--- src/rtl/datapath_ctrl_fsm.sv ---
// Hardwired fetch/decode/execute sequencer for the Datapath; optional INSTR_COUNT_EN adds instr_count.
// Latency: 3-reg op 6 clocks, mul/div 7, nop 4, plus one clock per T1 wait cycle.
// Backpressure: T1 holds Read until mem_ready; run=0 parks the sequencer in T0.
module datapath_ctrl_fsm #(
    parameter int OP_W = 5,
    parameter int NREG = 16
) (
    input  logic            clk,
    input  logic            clr,
    input  logic            run,
    input  logic            mem_ready,
    input  logic [31:0]     IR,
    output logic            PC_out,
    output logic            ZLow_out,
    output logic            ZHigh_out,
    output logic            MDR_out,
    output logic            MAR_enable,
    output logic            PC_enable,
    output logic            IncPC,
    output logic            MDR_enable,
    output logic            Read,
    output logic            IR_enable,
    output logic            Y_enable,
    output logic            Z_enable,
    output logic            LO_enable,
    output logic            HI_enable,
    output logic [NREG-1:0] R_out,
    output logic [NREG-1:0] R_enable,
    output logic [OP_W-1:0] alu_op,
    output logic            halted,
    output logic            illegal
`ifdef INSTR_COUNT_EN
    ,
    output logic [31:0]     instr_count
`endif
);

    typedef enum logic [3:0] {
        S_RST, S_T0, S_T1, S_T2, S_T3, S_T4, S_T5, S_T6, S_HALT
    } state_t;

    state_t r_state;
    state_t w_next;

    logic [4:0]      w_op;
    logic [3:0]      w_ra;
    logic [3:0]      w_rb;
    logic [3:0]      w_rc;
    logic [NREG-1:0] w_ra_oh;
    logic [NREG-1:0] w_rb_oh;
    logic [NREG-1:0] w_rc_oh;
    logic            w_alu3;
    logic            w_muldiv;
    logic            w_nop;
    logic            w_halt;
    logic            w_unused_ir;

    assign w_op        = IR[31:27];
    assign w_ra        = IR[26:23];
    assign w_rb        = IR[22:19];
    assign w_rc        = IR[18:15];
    assign w_unused_ir = ^IR[14:0];

    assign w_ra_oh = NREG'(1) << w_ra;
    assign w_rb_oh = NREG'(1) << w_rb;
    assign w_rc_oh = NREG'(1) << w_rc;

    assign w_alu3   = (w_op >= 5'd3) && (w_op <= 5'd11);
    assign w_muldiv = (w_op == 5'd15) || (w_op == 5'd16);
    assign w_nop    = (w_op == 5'd26);
    assign w_halt   = (w_op == 5'd27);

    always_ff @(posedge clk) begin
        if (!clr) begin
            r_state <= S_RST;
        end else begin
            r_state <= w_next;
        end
    end

    always_comb begin
        w_next     = r_state;
        PC_out     = 1'b0;
        ZLow_out   = 1'b0;
        ZHigh_out  = 1'b0;
        MDR_out    = 1'b0;
        MAR_enable = 1'b0;
        PC_enable  = 1'b0;
        IncPC      = 1'b0;
        MDR_enable = 1'b0;
        Read       = 1'b0;
        IR_enable  = 1'b0;
        Y_enable   = 1'b0;
        Z_enable   = 1'b0;
        LO_enable  = 1'b0;
        HI_enable  = 1'b0;
        R_out      = '0;
        R_enable   = '0;
        alu_op     = '0;
        halted     = 1'b0;
        illegal    = 1'b0;
        case (r_state)
            S_RST: w_next = S_T0;
            S_T0: begin
                if (run) begin
                    PC_out     = 1'b1;
                    MAR_enable = 1'b1;
                    IncPC      = 1'b1;
                    PC_enable  = 1'b1;
                    w_next     = S_T1;
                end
            end
            S_T1: begin
                Read       = 1'b1;
                MDR_enable = 1'b1;
                if (mem_ready) begin
                    w_next = S_T2;
                end
            end
            S_T2: begin
                MDR_out   = 1'b1;
                IR_enable = 1'b1;
                w_next    = S_T3;
            end
            S_T3: begin
                if (w_alu3) begin
                    R_out    = w_rb_oh;
                    Y_enable = 1'b1;
                    w_next   = S_T4;
                end else if (w_muldiv) begin
                    R_out    = w_ra_oh;
                    Y_enable = 1'b1;
                    w_next   = S_T4;
                end else if (w_halt) begin
                    w_next = S_HALT;
                end else begin
                    // Unsupported opcodes retire like a nop, flagged for one cycle.
                    illegal = !w_nop;
                    w_next  = S_T0;
                end
            end
            S_T4: begin
                R_out    = w_alu3 ? w_rc_oh : w_rb_oh;
                alu_op   = OP_W'(w_op);
                Z_enable = 1'b1;
                w_next   = S_T5;
            end
            S_T5: begin
                ZLow_out = 1'b1;
                if (w_muldiv) begin
                    LO_enable = 1'b1;
                    w_next    = S_T6;
                end else begin
                    R_enable = w_ra_oh;
                    w_next   = S_T0;
                end
            end
            S_T6: begin
                ZHigh_out = 1'b1;
                HI_enable = 1'b1;
                w_next    = S_T0;
            end
            S_HALT: halted = 1'b1;
            default: w_next = S_RST;
        endcase
    end

`ifdef INSTR_COUNT_EN
    logic        w_retire;
    logic [31:0] r_count;

    // Any return to T0 from an execute state retires one instruction.
    assign w_retire = (w_next == S_T0) &&
                      ((r_state == S_T3) || (r_state == S_T5) || (r_state == S_T6));

    always_ff @(posedge clk) begin
        if (!clr) begin
            r_count <= '0;
        end else if (w_retire) begin
            r_count <= r_count + 32'd1;
        end
    end

    assign instr_count = r_count;
`endif

endmodule
--- config.mk ---
export PLATFORM = ihp-sg13g2
export DESIGN_NAME = datapath_ctrl_fsm
export DESIGN_NICKNAME = d
export VERILOG_FILES = /design/src/rtl/datapath_ctrl_fsm.sv
export SDC_FILE = /design/constraint.sdc
export NUM_CORES = 1
export LEC_CHECK = 0
export BUFFER_PORTS_ARGS = -buffer_cell sg13g2_buf_2
export CAP_MARGIN = 25
export CORE_MARGIN = 25
export CORE_UTILIZATION = 52
export DETAILED_ROUTE_END_ITERATION = 10
export GPL_TIMING_DRIVEN = 1
export PLACE_DENSITY = 0.88
export SLEW_MARGIN = 25
export SYNTH_ARGS = -nofsm -noshare
export SYNTH_HDL_FRONTEND = slang
export SYNTH_SLANG_ARGS = --single-unit
--- constraint.sdc ---
create_clock -name clk -period 3.1 [get_ports clk]
set_input_delay 0.93 -clock clk [delete_from_list [all_inputs] [get_ports clk]]
set_output_delay 0.93 -clock clk [all_outputs]
set_load 0.005 [all_outputs]
[After elaboration in Yosys (flattened, before gate mapping)]
Index checks and enable logic that the tools add are counted.
Word-level totals
  register bits after elaboration: 4
  output and inout bits: 53
Cells by class
  magnitude comparators: 2
  reductions and logical operators: 6
  eq/ne operators: 14
  muxes and demuxes: 30
  shifts and indexed selects: 3
  bitwise gates (word level): 1
Operator list (number)
  16-bit two-way mux: 5
  1-bit by 4-bit left shift with 16-bit output, first input constant: 3
  16-bit case mux with 2 select lines: 1
  4-bit case mux with 8 select lines: 1
  4-bit two-way mux: 5
  4-bit by 3-bit == test with 1-bit output, second input constant: 4
  1-bit two-way mux: 16
  5-bit == test, second input constant: 3
  4-bit by 2-bit == test with 1-bit output, second input constant: 2
  5-bit by 4-bit == test with 1-bit output, second input constant: 1
  5-bit by 2-bit greater-or-equal comparator with 1-bit output, second input constant: 1
  5-bit by 4-bit <= comparator with 1-bit output, second input constant: 1
  5-bit two-way mux: 1
  4-bit by 1-bit == test with 1-bit output, second input constant: 1
  4-bit == test, second input constant: 1
  4-bit zero test: 1
  2-bit inequality test, second input constant: 2
  3-bit two-way mux: 1
  3-bit AND reduction: 1
  2-bit OR reduction: 1
  1-bit logical AND: 1
  1-bit zero test: 1
  1-bit logical OR: 1
  1-bit inverter: 1

[Depth between registers and ports, before layout]
Gate-level depths: netlist (run 1).
  depth after elaboration: 6
  depth in mapped cells: 7

[Worst setup path before layout (run 1)]
Ideal clock, no wire load.
  kind: input to output
  start point: input port IR[29]
  end point: output port R_out[4]
  data arrival time: 1.679 ns
  stages on the path: 7
  setup slack: 0.491 ns
  cells stage by stage: buf_8 -> nand2b_1 -> or4_1 -> a21oi_2 -> buf_8 -> nand3_1 -> nand3_1
Between the ends
  cells in the longest elaborated chain, start to end: 5
  elaborated cells on any way between the ends: 10
  those cells by class: order compare: 2; eq/ne: 2; mux: 4; reduce/logical: 2
RTL lines
  start: declaration: RTL line 12  | input logic [31:0] IR,
  parallel branches: the longest is 4 deep, another holds 5-bit by 2-bit greater-or-equal comparator with 1-bit output
  16-bit case mux with 2 select lines *: RTL line 102  | case (r_state)
  end: declaration: RTL line 27  | output logic [NREG-1:0] R_out,
Every way passes the cells marked *.

[Final worst setup path (run 1)]
  start point: input port IR[29]
  end point: output port R_out[9]
The elaborated chain is that of the path after synthesis.

==> results of run 1 <==
how the worst min path moves through the flow:
stage / to / depth (start not counted)
after floorplan: r_state[1] / 1
after global placement: r_state[1] / 1
after detailed placement: r_state[1] / 1
after CTS: r_state[1] / 1
after global routing: r_state[1] / 1
final: r_state[1] / 1
critical path, stage by stage:
cell	delay, ps
buf_2	70
buf_1	110
nor2_1	90
a21o_1	190
buf_1	170
nor3_1	80
o21ai_1	130
nand3_1	110
buf_2	100
placed cells by master, fill, tap and decap left out:
| master | count |
|---|---|
| dfrbpq_1 | 4 |
| nor2_1 | 15 |
| nor2b_2 | 2 |
| nor4_1 | 10 |
| and3_1 | 4 |
| and2_2 | 1 |
| a22oi_1 | 3 |
| nand4_1 | 10 |
| and2_1 | 24 |
| nor2b_1 | 8 |
| a21oi_1 | 6 |
| or2_1 | 3 |
| nand3b_1 | 4 |
| nor3_2 | 1 |
| nor3_1 | 32 |
| nand3_1 | 26 |
| nand2b_2 | 1 |
| a21o_1 | 3 |
| nand2_1 | 20 |
| buf_1 | 22 |
| inv_1 | 6 |
| tiehi | 4 |
| nand2b_1 | 12 |
| or3_1 | 1 |
| or4_1 | 1 |
| a21oi_2 | 1 |
| a221oi_1 | 2 |
| buf_2 | 76 |
| o21ai_1 | 20 |
kinds of logic after synthesis:
group                  synth area share
flip-flops                       0.0792
AND/OR/NAND/NOR                   0.655
AO/OA/AOI/OAI                     0.141
other                           0.00293
buffers and inverters             0.122
per-stage QoR:
step | std cells | power (mW)
2_1_floorplan | 246 | 0.129
3_5_place_dp | 319 | 0.152
5_1_grt | 322 | 0.203
4_1_cts | 322 | 0.188
3_3_place_gp | 319 | 0.150
6_report | 322 | 0.189
metal layers:
metal / vias to the layer above / track usage / routed length (µm)
Metal5: - / 0 / 0
Metal4: 0 / 0 / 213
Metal3: 53 / 0.118 / 3570
Metal2: 911 / 0.170 / 3650
Metal1: 1013 / - / -
cells in the mapped netlist:
cell type	instances	share of area
nor4_1	10	0.044
nand2b_1	12	0.044
nand3b_1	4	0.021
or3_1	1	0.0051
nand4_1	10	0.044
nor3_1	32	0.12
buf_4	2	0.012
nand3_1	26	0.095
and3_1	4	0.021
a22oi_1	3	0.013
buf_2	3	0.011
tiehi	1	0.0029
buf_8	5	0.048
or4_1	1	0.0059
o21ai_1	20	0.073
a221oi_1	2	0.012
nand2b_2	1	0.0059
dfrbpq_1	4	0.079
dlygate4sd1_1	1	0.0059
inv_1	6	0.013
nor2b_1	8	0.029
nor2_1	15	0.044
nor2b_2	2	0.010
a21o_1	3	0.015
or2_1	3	0.011
nor3_2	1	0.0066
and2_2	1	0.0044
a21oi_2	1	0.0059
buf_1	11	0.032
and2_1	24	0.088
nand2_1	20	0.059
a21oi_1	6	0.022
power by group through the flow:
stage | clock, mW | combinational (mW) | sequential, mW
final | 0.0362 | 0.0780 | 0.0752
after global placement | 0 | 0.0744 | 0.0757
after detailed placement | 0 | 0.0762 | 0.0759
after CTS | 0.0364 | 0.0766 | 0.0752
after global routing | 0.0410 | 0.0865 | 0.0755
after floorplan | 0 | 0.0536 | 0.0753
cell type report:
type / instances / share of cell area
tie cells: 4 / 0.00943
inverters: 6 / 0.0106
repair buffers: 95 / 0.267
flip-flops and latches: 4 / 0.0637
multi-input cells: 210 / 0.640
clock buffers: 3 / 0.00884
==> impl_results.md, run 1 <==
* Hold Startpoint: r_state[3]
* Startpoint Class: input port
* Crit path kind: in2out
* Setup-failing EPs final at 0
* CP Launch Point: IR[29]
* Vias in the first global route at around 1900
* Post-Syn Area at 2470 µm²
* Clk pwr share at 0.191
* Total die area at 14200 µm²
* RR Startpoint: r_state[3]
* Worst r2r dst: r_state[2]
* Row cnt at 17
* DP HPWL at 6330 µm
* Syn avg cell area at 10.2 µm²
* Grt total ovfl at 0
* Peak VDD IR at 0.000596 V
* Iter 0 DRT Violations at 132
* Placed standard-cell area at 3050 µm²
* Fin crit period at approximately 2900 ps
* #FFs+latches synth at 4
* Pre-CTS WS at between 200 and 250 ps
* Total track usage at 0.0706
* PwrDens at 61.5 nW/µm²
* RD Place Congestion at between 0.5 and 0.6
* Ports at 89
* Largest fanout on the critical path at 8
* ANT nets after route at 0
* First-pass GRT wire length at around 11000 µm
* Syn. warnings at 1
* Post-synth cell types at 32
* Status: complete, no violations
* Rel. slew slack at 0.850
* Wire length per cell at 23.1 µm
* Initial antenna violation count at 0
* DIE WIDTH at 119 µm
* I/O Buffers at 73
* Crit path arrival time at 1980 ps
* Area grow syn2layout at 24.3%
* Postcts setup bufs at 0
* Layout cell share with drive strength beyond 1 at 0.255
* Slew Limit Fails at 0
* Seq/Total Area, Yosys at 0.0792
* Biggest register: r_state
* Cts hold-fix bufs at 0
* Area taken by multi-input logic gates at ~2000 µm²
* Reg2Reg Depth at 4
* Vias at 1977
* CTS buffer count at 3
* Maximum clock insertion buffer count at 2
* Clk sinks at 4
* Post-CTS Resized at 0
* Pins over their fanout limit at 0
* Pin count of the biggest net entering global routing at 9
* H-tree Lvls at 1
* Ant. Diodes at 0
* Crit. End Element: primary output
* Worst setup margin at 192 ps
* Setup tns final at 0 ps
* Power share of the sequential group at 0.397
* Max-Cap Viols at 0
* Tap cells at 0
* Clock Skew at 7.39 ps
* Root buf cell: buf_2
* Pre-Repair DR Iteration Count at 4
* Largest register FFs at 4
* RSZ-0062 raised after global routing: no
* Worst-Margin Slew at 375 ps
* Clock Pin Slew Worst Setup and Hold Paths at 40 ps
* Internal Power at 0.122 mW
* Routed vias/inst at 6.14
* Switching share of power at 0.353
* Routed Wire Length at 7440 µm
* Mapped Cells at 243
* Register area at 196 µm²
* CP endpoint: R_out[9]
* Comb pwr share at 0.412
* Top Registers: r_state (4)
* Final instance area at 3080 µm²
* Fillers at 274
* Fin Hold WS at 374 ps
* Core area at 4380 µm²
* Worst skew pair latency at 150 ps
* Die Ht at 119 µm
* Fmax achieved at 344 MHz
* NetSw at around 0.067 mW
* R2R Setup Slk at 2000 ps
* Core Util, Final at 0.703
* Final hold vios at 0
* DRC at 0
* Nets at 360
* Req. time, crit path at 2170 ps
* Final period utilization at 0.938
* CTS tree: done
* Worst Hold Class: reg2reg
* Starting Density at 0.565
* P_leak at 91.0 nW
No activity file was read; power rests on OpenSTA's default activity.
==> inputs of run 2 (changes only) <==
--- a/config.mk
+++ b/config.mk
@@ -11,7 +11,8 @@
 export CORE_UTILIZATION = 52
 export DETAILED_ROUTE_END_ITERATION = 10
 export GPL_TIMING_DRIVEN = 1
-export PLACE_DENSITY = 0.88
+export PLACE_DENSITY = 0.85
+export REMOVE_ABC_BUFFERS = 1
 export SLEW_MARGIN = 25
 export SYNTH_ARGS = -nofsm -noshare
 export SYNTH_HDL_FRONTEND = slang
==> run 2 against run 1 <==
Count of clock-buffer cells in the layout is the same. Critical path depth fell by 1. Largest power group unchanged. Cell area grew 1.4%. Largest cell class unchanged. Die area unchanged. First-iteration DRC count decreased by 8.3%. Utilization rose by 0.99 points.
==> impl_results.md, run 2 (same netlist as run 1, synthesis figures left out) <==
* CP Launch Point: IR[28]
* ANT nets after route at 0 (unchanged)
* Fmax achieved at 344 MHz (about the same)
* NetSw at 0.0642 mW (-4.1%)
* Worst-Margin Slew at 364 ps (-11.6 ps)
* Crit. End Element: primary output
* Clk pwr share at 0.172 (-0.019)
* Slew Limit Fails at 0 (unchanged)
* Largest fanout on the critical path at 8 (unchanged)
* Ports at 89 (unchanged)
* Routed Wire Length at 7730 µm (+4.0%)
* Internal Power at 0.126 mW (+2.8%)
* Layout cell share with drive strength beyond 1 at 0.266 (+0.0116)
* Req. time, crit path at 2170 ps (about the same)
* Grt total ovfl at 0 (unchanged)
* Largest register FFs at 4 (unchanged)
* Biggest register: r_state
* Crit path arrival time at 1980 ps (about the same)
* Row cnt at 17 (unchanged)
* CTS tree: done
* Nets at 361 (+0.28%)
* Cts hold-fix bufs at 0 (unchanged)
* Pins over their fanout limit at 0 (unchanged)
* Startpoint Class: input port
* Metal3 WL post-DR at 3200 µm (-11%)
* Most frequent cells in the layout: buf_2 (78), nor3_1 (32), nand3_1 (26), and2_1 (24)
* Clk sinks at 4 (unchanged)
* Fin crit period at 2910 ps (+0.270 ps)
* Max-Cap Viols at 0 (unchanged)
* First-pass GRT wire length at 11700 µm (+2.4%)
* Ant. Diodes at 0 (unchanged)
* Most common cell after layout, fill and taps aside: buf_2
* CTS buffer count at 3 (unchanged)
* Hold Startpoint: r_state[3]
* Post-CTS Resized at 0 (unchanged)
* Peak VDD IR at 0.000395 V (-34%)
* P_leak at 92.8 nW (+2.0%)
* Pre-Repair DR Iteration Count at 4 (unchanged)
* Metal2 WL at 4300 µm (+18%)
* PwrDens at 60.9 nW/µm² (-1.0%)
* Starting Density at 0.565 (unchanged)
* Final period utilization at 0.938 (about the same)
* Total die area at 14200 µm² (unchanged)
* DRC at 0 (unchanged)
* RSZ-0062 raised after global routing: no
* Tap cells at 0 (unchanged)
* Status: complete, no violations
* Die Ht at 119 µm (unchanged)
* Crit path kind: in2out
* Maximum clock insertion buffer count at 2 (unchanged)
* RD Place Congestion at 0.574 (-2.6%)
* H-tree Lvls at 1 (unchanged)
* I/O Buffers at 73 (unchanged)
* Area grow syn2layout at 26.1%
* Worst Hold Class: reg2reg
* Root buf cell: buf_2
* Initial antenna violation count at 0 (unchanged)
* Top Registers: r_state (4)
* Core Util, Final at 0.713 (+0.00994)
* Clock Pin Slew Worst Setup and Hold Paths at 30 ps (about the same)
* Routed vias/inst at 6.11 (-0.56%)
* Switching share of power at 0.338 (-0.0157)
* DP HPWL at 6670 µm (+5.4%)
* Clock Skew at 4.32 ps (-3.07 ps)
* Comb pwr share at 0.432 (+0.020)
* Postcts setup bufs at 0 (unchanged)
* Vias in the first global route at 1855 (-2.8%)
* DIE WIDTH at 119 µm (unchanged)
* RR Startpoint: r_state[3]
* Core area at 4380 µm² (unchanged)
* Power share of the sequential group at 0.395 (-0.002)
* Max Used Layer: Metal4
* Pin count of the biggest net entering global routing at 9 (unchanged)
* Iter 0 DRT Violations at 121 (-8.3%)
* Wire length per cell at 23.9 µm (+3.7%)
* Metal4 WL at 233 µm (+9.4%)
* Setup-failing EPs final at 0 (unchanged)
* Rel. slew slack at 0.855 (+0.00462)
* Setup tns final at 0 ps (unchanged)
* Vias at 1972 (-0.25%)
* Worst skew pair latency at 140 ps (about the same)
* Total track usage at 0.0727 (+0.00217)
* Final hold vios at 0 (unchanged)
==> run 2: changes by cell type in the layout (fill, tap and decap cells not counted), sizes merged <==
cell / delta
buf: +1
==> run 2: layout make-up <==
type / instances / area [µm²]
fillers: 252 / 1260
flip-flops and latches: 4 / 196
tie cells: 4 / 29.0
clock buffers: 3 / 27.2
multi-input cells: 210 / 1970
repair buffers: 96 / 865
inverters: 6 / 32.7
==> run 2: power groups by stage <==
stage	Combinational, mW	Clock (mW)	Sequential, mW
CTS	0.0810	0.0333	0.0750
detailed placement	0.0807	0	0.0757
floorplan	0.0381	0	0.0762
finish	0.0821	0.0328	0.0751
global route	0.0903	0.0378	0.0753
global placement	0.0783	0	0.0756
==> run 2: worst paths after layout <==
path         slack (ps)  cells past startpoint    endpoint
min reg2reg         350                      1  r_state[1]
min                 350                      1  r_state[1]
max                 190                      8   R_out[15]
max reg2reg        2010                      4  r_state[2]
==> run 2: critical path: stages <==
cell and delay (ps):
buf_2 90, and2_2 120, nand4_1 180, a21oi_2 170
buf_1 180, nand4_1 150, nand3_1 70, buf_2 80
==> run 2: layer usage <==
layer,track usage,up-vias
Metal5,0,-
Metal4,0,0
Metal1,-,1017
Metal3,0.105,63
Metal2,0.197,892
==> run 2: metrics by stage <==
| step | area, µm² | hold slack (ps) | setup slack (ps) | total power [mW] | instances |
|---|---|---|---|---|---|
| 5_1_grt | 3120 | 381 | 76.6 | 0.203 | 323 |
| 3_3_place_gp | 3090 | 324 | 212 | 0.154 | 320 |
| 2_1_floorplan | 2230 | 295 | 392 | 0.114 | 224 |
| 6_report | 3120 | 353 | 191 | 0.190 | 323 |
| 4_1_cts | 3120 | 352 | 197 | 0.189 | 323 |
| 3_5_place_dp | 3090 | 342 | 198 | 0.156 | 320 |
==> inputs of run 3 (changes only) <==
--- a/config.mk
+++ b/config.mk
@@ -12,7 +12,6 @@
 export DETAILED_ROUTE_END_ITERATION = 10
 export GPL_TIMING_DRIVEN = 1
 export PLACE_DENSITY = 0.85
-export REMOVE_ABC_BUFFERS = 1
 export SLEW_MARGIN = 25
 export SYNTH_ARGS = -nofsm -noshare
 export SYNTH_HDL_FRONTEND = slang
==> run 3 against run 2 <==
Hold slack worse by 21 ps. Sequential share of layout area increased by 0.089 points. Critical path depth is 1 higher. Sequential cell count unchanged. Power fell by 0.60%. Cell count shrank 0.31%. Largest cell class unchanged. Largest power group unchanged.
==> impl_results.md, run 3 (same netlist as run 1, synthesis figures left out) <==
* Overall power at 0.189 mW (-0.60%)
* Total die area at 14200 µm² (unchanged)
* Crit path kind: in2out
* I/O Buffers at 73 (unchanged)
* DP HPWL at 6640 µm (-0.43%)
* CTS tree: done
* Startpoint Class: input port
* Ant. Diodes at 0 (unchanged)
* Core area at 4380 µm² (unchanged)
* Initial antenna violation count at 0 (unchanged)
* DRC at 0 (unchanged)
* Setup-failing EPs final at 0 (unchanged)
* Clock Skew at 6.18 ps (+1.85 ps)
* Row cnt at 17 (unchanged)
* DIE WIDTH at 119 µm (unchanged)
* Total track usage at 0.0728 (about the same)
* Top Registers: r_state (4)
* Status: complete, no violations
* First-pass GRT wire length at 11700 µm (-0.12%)
* Non-filler cells, final at 322 (-0.31%)
* Nets at 360 (-0.28%)
* DP Cell Count at 319 (-0.31%)
* Hold Startpoint: r_state[3]
* Register area at 196 µm² (unchanged)
* Wire length per cell at 24.2 µm (+0.92%)
* Iter 0 DRT Violations at 145 (+20%)
* CP max-delay cell: a21o_1
* Pins over their fanout limit at 0 (unchanged)
* H-tree Lvls at 1 (unchanged)
* Biggest register: r_state
* R2R Setup Slk at 1990 ps (-20 ps)
* Req. time, crit path at 2170 ps (about the same)
* Reg2Reg Depth at 6 (+2)
* Rel. slew slack at 0.857 (+0.00227)
* Post-CTS Resized at 0 (unchanged)
* Crit. End Element: primary output
* Clock Pin Slew Worst Setup and Hold Paths at 40 ps (about the same)
* P_leak at 91.8 nW (-1.1%)
* Pin count of the biggest net entering global routing at 9 (unchanged)
* RSZ-0062 raised after global routing: no
* Routed vias/inst at 6.11 (+0.16%)
* Postcts setup bufs at 0 (unchanged)
* Fin Hold WS at 332 ps (-21.1 ps)
* Max-Cap Viols at 0 (unchanged)
* Final hold vios at 0 (unchanged)
* Clk sinks at 4 (unchanged)
* Final period utilization at 0.950 (+0.0112)
* Cell chain of the critical path: buf_2, nor2_1, a21o_1, buf_1, buf_1, nor3_1, o21ai_1, nand3_1, buf_2
* Setup tns final at 0 ps (unchanged)
* Crit path arrival time at 2010 ps (+30 ps)
* Tap cells at 0 (unchanged)
* Fmax achieved at 340 MHz (-1.2%)
* Layout cell share with drive strength beyond 1 at 0.255 (-0.0116)
* Worst r2r dst: r_state[0]
* Largest fanout on the critical path at 8 (unchanged)
* Largest register FFs at 4 (unchanged)
* Worst hold path endpoint: r_state[1]
* Delay-heaviest family, CP: buffers and inverters
* Vias in the first global route at 1865 (+0.54%)
* Starting Density at 0.565 (unchanged)
* ANT nets after route at 0 (unchanged)
* Worst-Margin Slew at 358 ps (-5.68 ps)
* Worst skew pair latency at 140 ps (about the same)
* Cts hold-fix bufs at 0 (unchanged)
* PwrDens at 61.4 nW/µm² (+0.80%)
* CP max stage delay at 200 ps (+20 ps)
* Fillers at 274 (+8.7%)
* Bufs and invs on worst path at 4 (+1)
* Vias at 1969 (-0.15%)
* Most frequent cells in the layout: buf_2 (76), nor3_1 (32), nand3_1 (26), and2_1 (24), buf_1 (22)
* Grt total ovfl at 0 (unchanged)
* Root buf cell: buf_2
* Most common cell after layout, fill and taps aside: buf_2
* Fin crit period at 2940 ps (+34.8 ps)
* RD Place Congestion at 0.579 (+0.75%)
* Die Ht at 119 µm (unchanged)
* Routed Wire Length at 7780 µm (+0.61%)
* Pre-Repair DR Iteration Count at 4 (unchanged)
* Area taken by multi-input logic gates at 1970 µm² (unchanged)
* Peak VDD IR at 0.000348 V (-12%)
* CTS buffer count at 3 (unchanged)
* Ports at 89 (unchanged)
* RR Startpoint: r_state[1]
* WHS Path Cells at 1 (unchanged)
* Slew Limit Fails at 0 (unchanged)
* Worst Hold Class: reg2reg
* Maximum clock insertion buffer count at 2 (unchanged)
* Area grow syn2layout at 24.3%
## run 3: cell count changes in the layout (fill, tap and decap cells not counted)
cell | previous run | this run
buf_8 | 2 | 0
buf_2 | 78 | 76
buf_1 | 19 | 22
## run 3: stage by stage
step / setup WS [ps] / cell area, µm² / utilization
global route: 92.8 / 3080 / 0.703
global placement: 239 / 3050 / 0.696
detailed placement: 167 / 3050 / 0.696
CTS: 166 / 3080 / 0.703
finish: 156 / 3080 / 0.703
floorplan: 491 / 2500 / -
## run 3: worst register-to-register path, stage delays in order (launching register included)
cell and delay [ps]:
dfrbpq_1 190, buf_1 160, nand2b_1 90, o21ai_1 130
a22oi_1 120, or2_1 130, a221oi_1 150
## run 3: layer usage
layer | share of wire | routed length (µm) | global-route usage | up-vias
Metal1 | - | - | - | 1013
Metal2 | 0.50 | 3850 | 0.179 | 886
Metal3 | 0.47 | 3630 | 0.119 | 68
Metal4 | 0.035 | 273 | 0 | 2
Metal5 | 0.0024 | 19 | 0 | -
## run 3: final cells by class
class | instances | area share
timing repair buffer | 95 | 0.267
tie | 4 | 0.00943
clock buffer | 3 | 0.00884
inverter | 6 | 0.0106
sequential | 4 | 0.0637
multi-input combinational | 210 | 0.640
## run 3: how the worst max path moves through the flow
stage	start	endpoint	slack, ps	cells past startpoint
final	IR[30]	R_out[9]	160	9
after CTS	IR[30]	R_out[9]	170	9
after global placement	IR[30]	R_out[9]	240	9
after detailed placement	IR[30]	R_out[9]	170	9
after global routing	IR[30]	R_out[9]	90	9
after floorplan	IR[29]	R_out[4]	490	7
## run 3: where the power goes
part           internal, mW  switching (mW)  total [mW]
registers            0.0730         0.00220      0.0752
logic                0.0304          0.0480      0.0785
clock network        0.0190          0.0162      0.0352
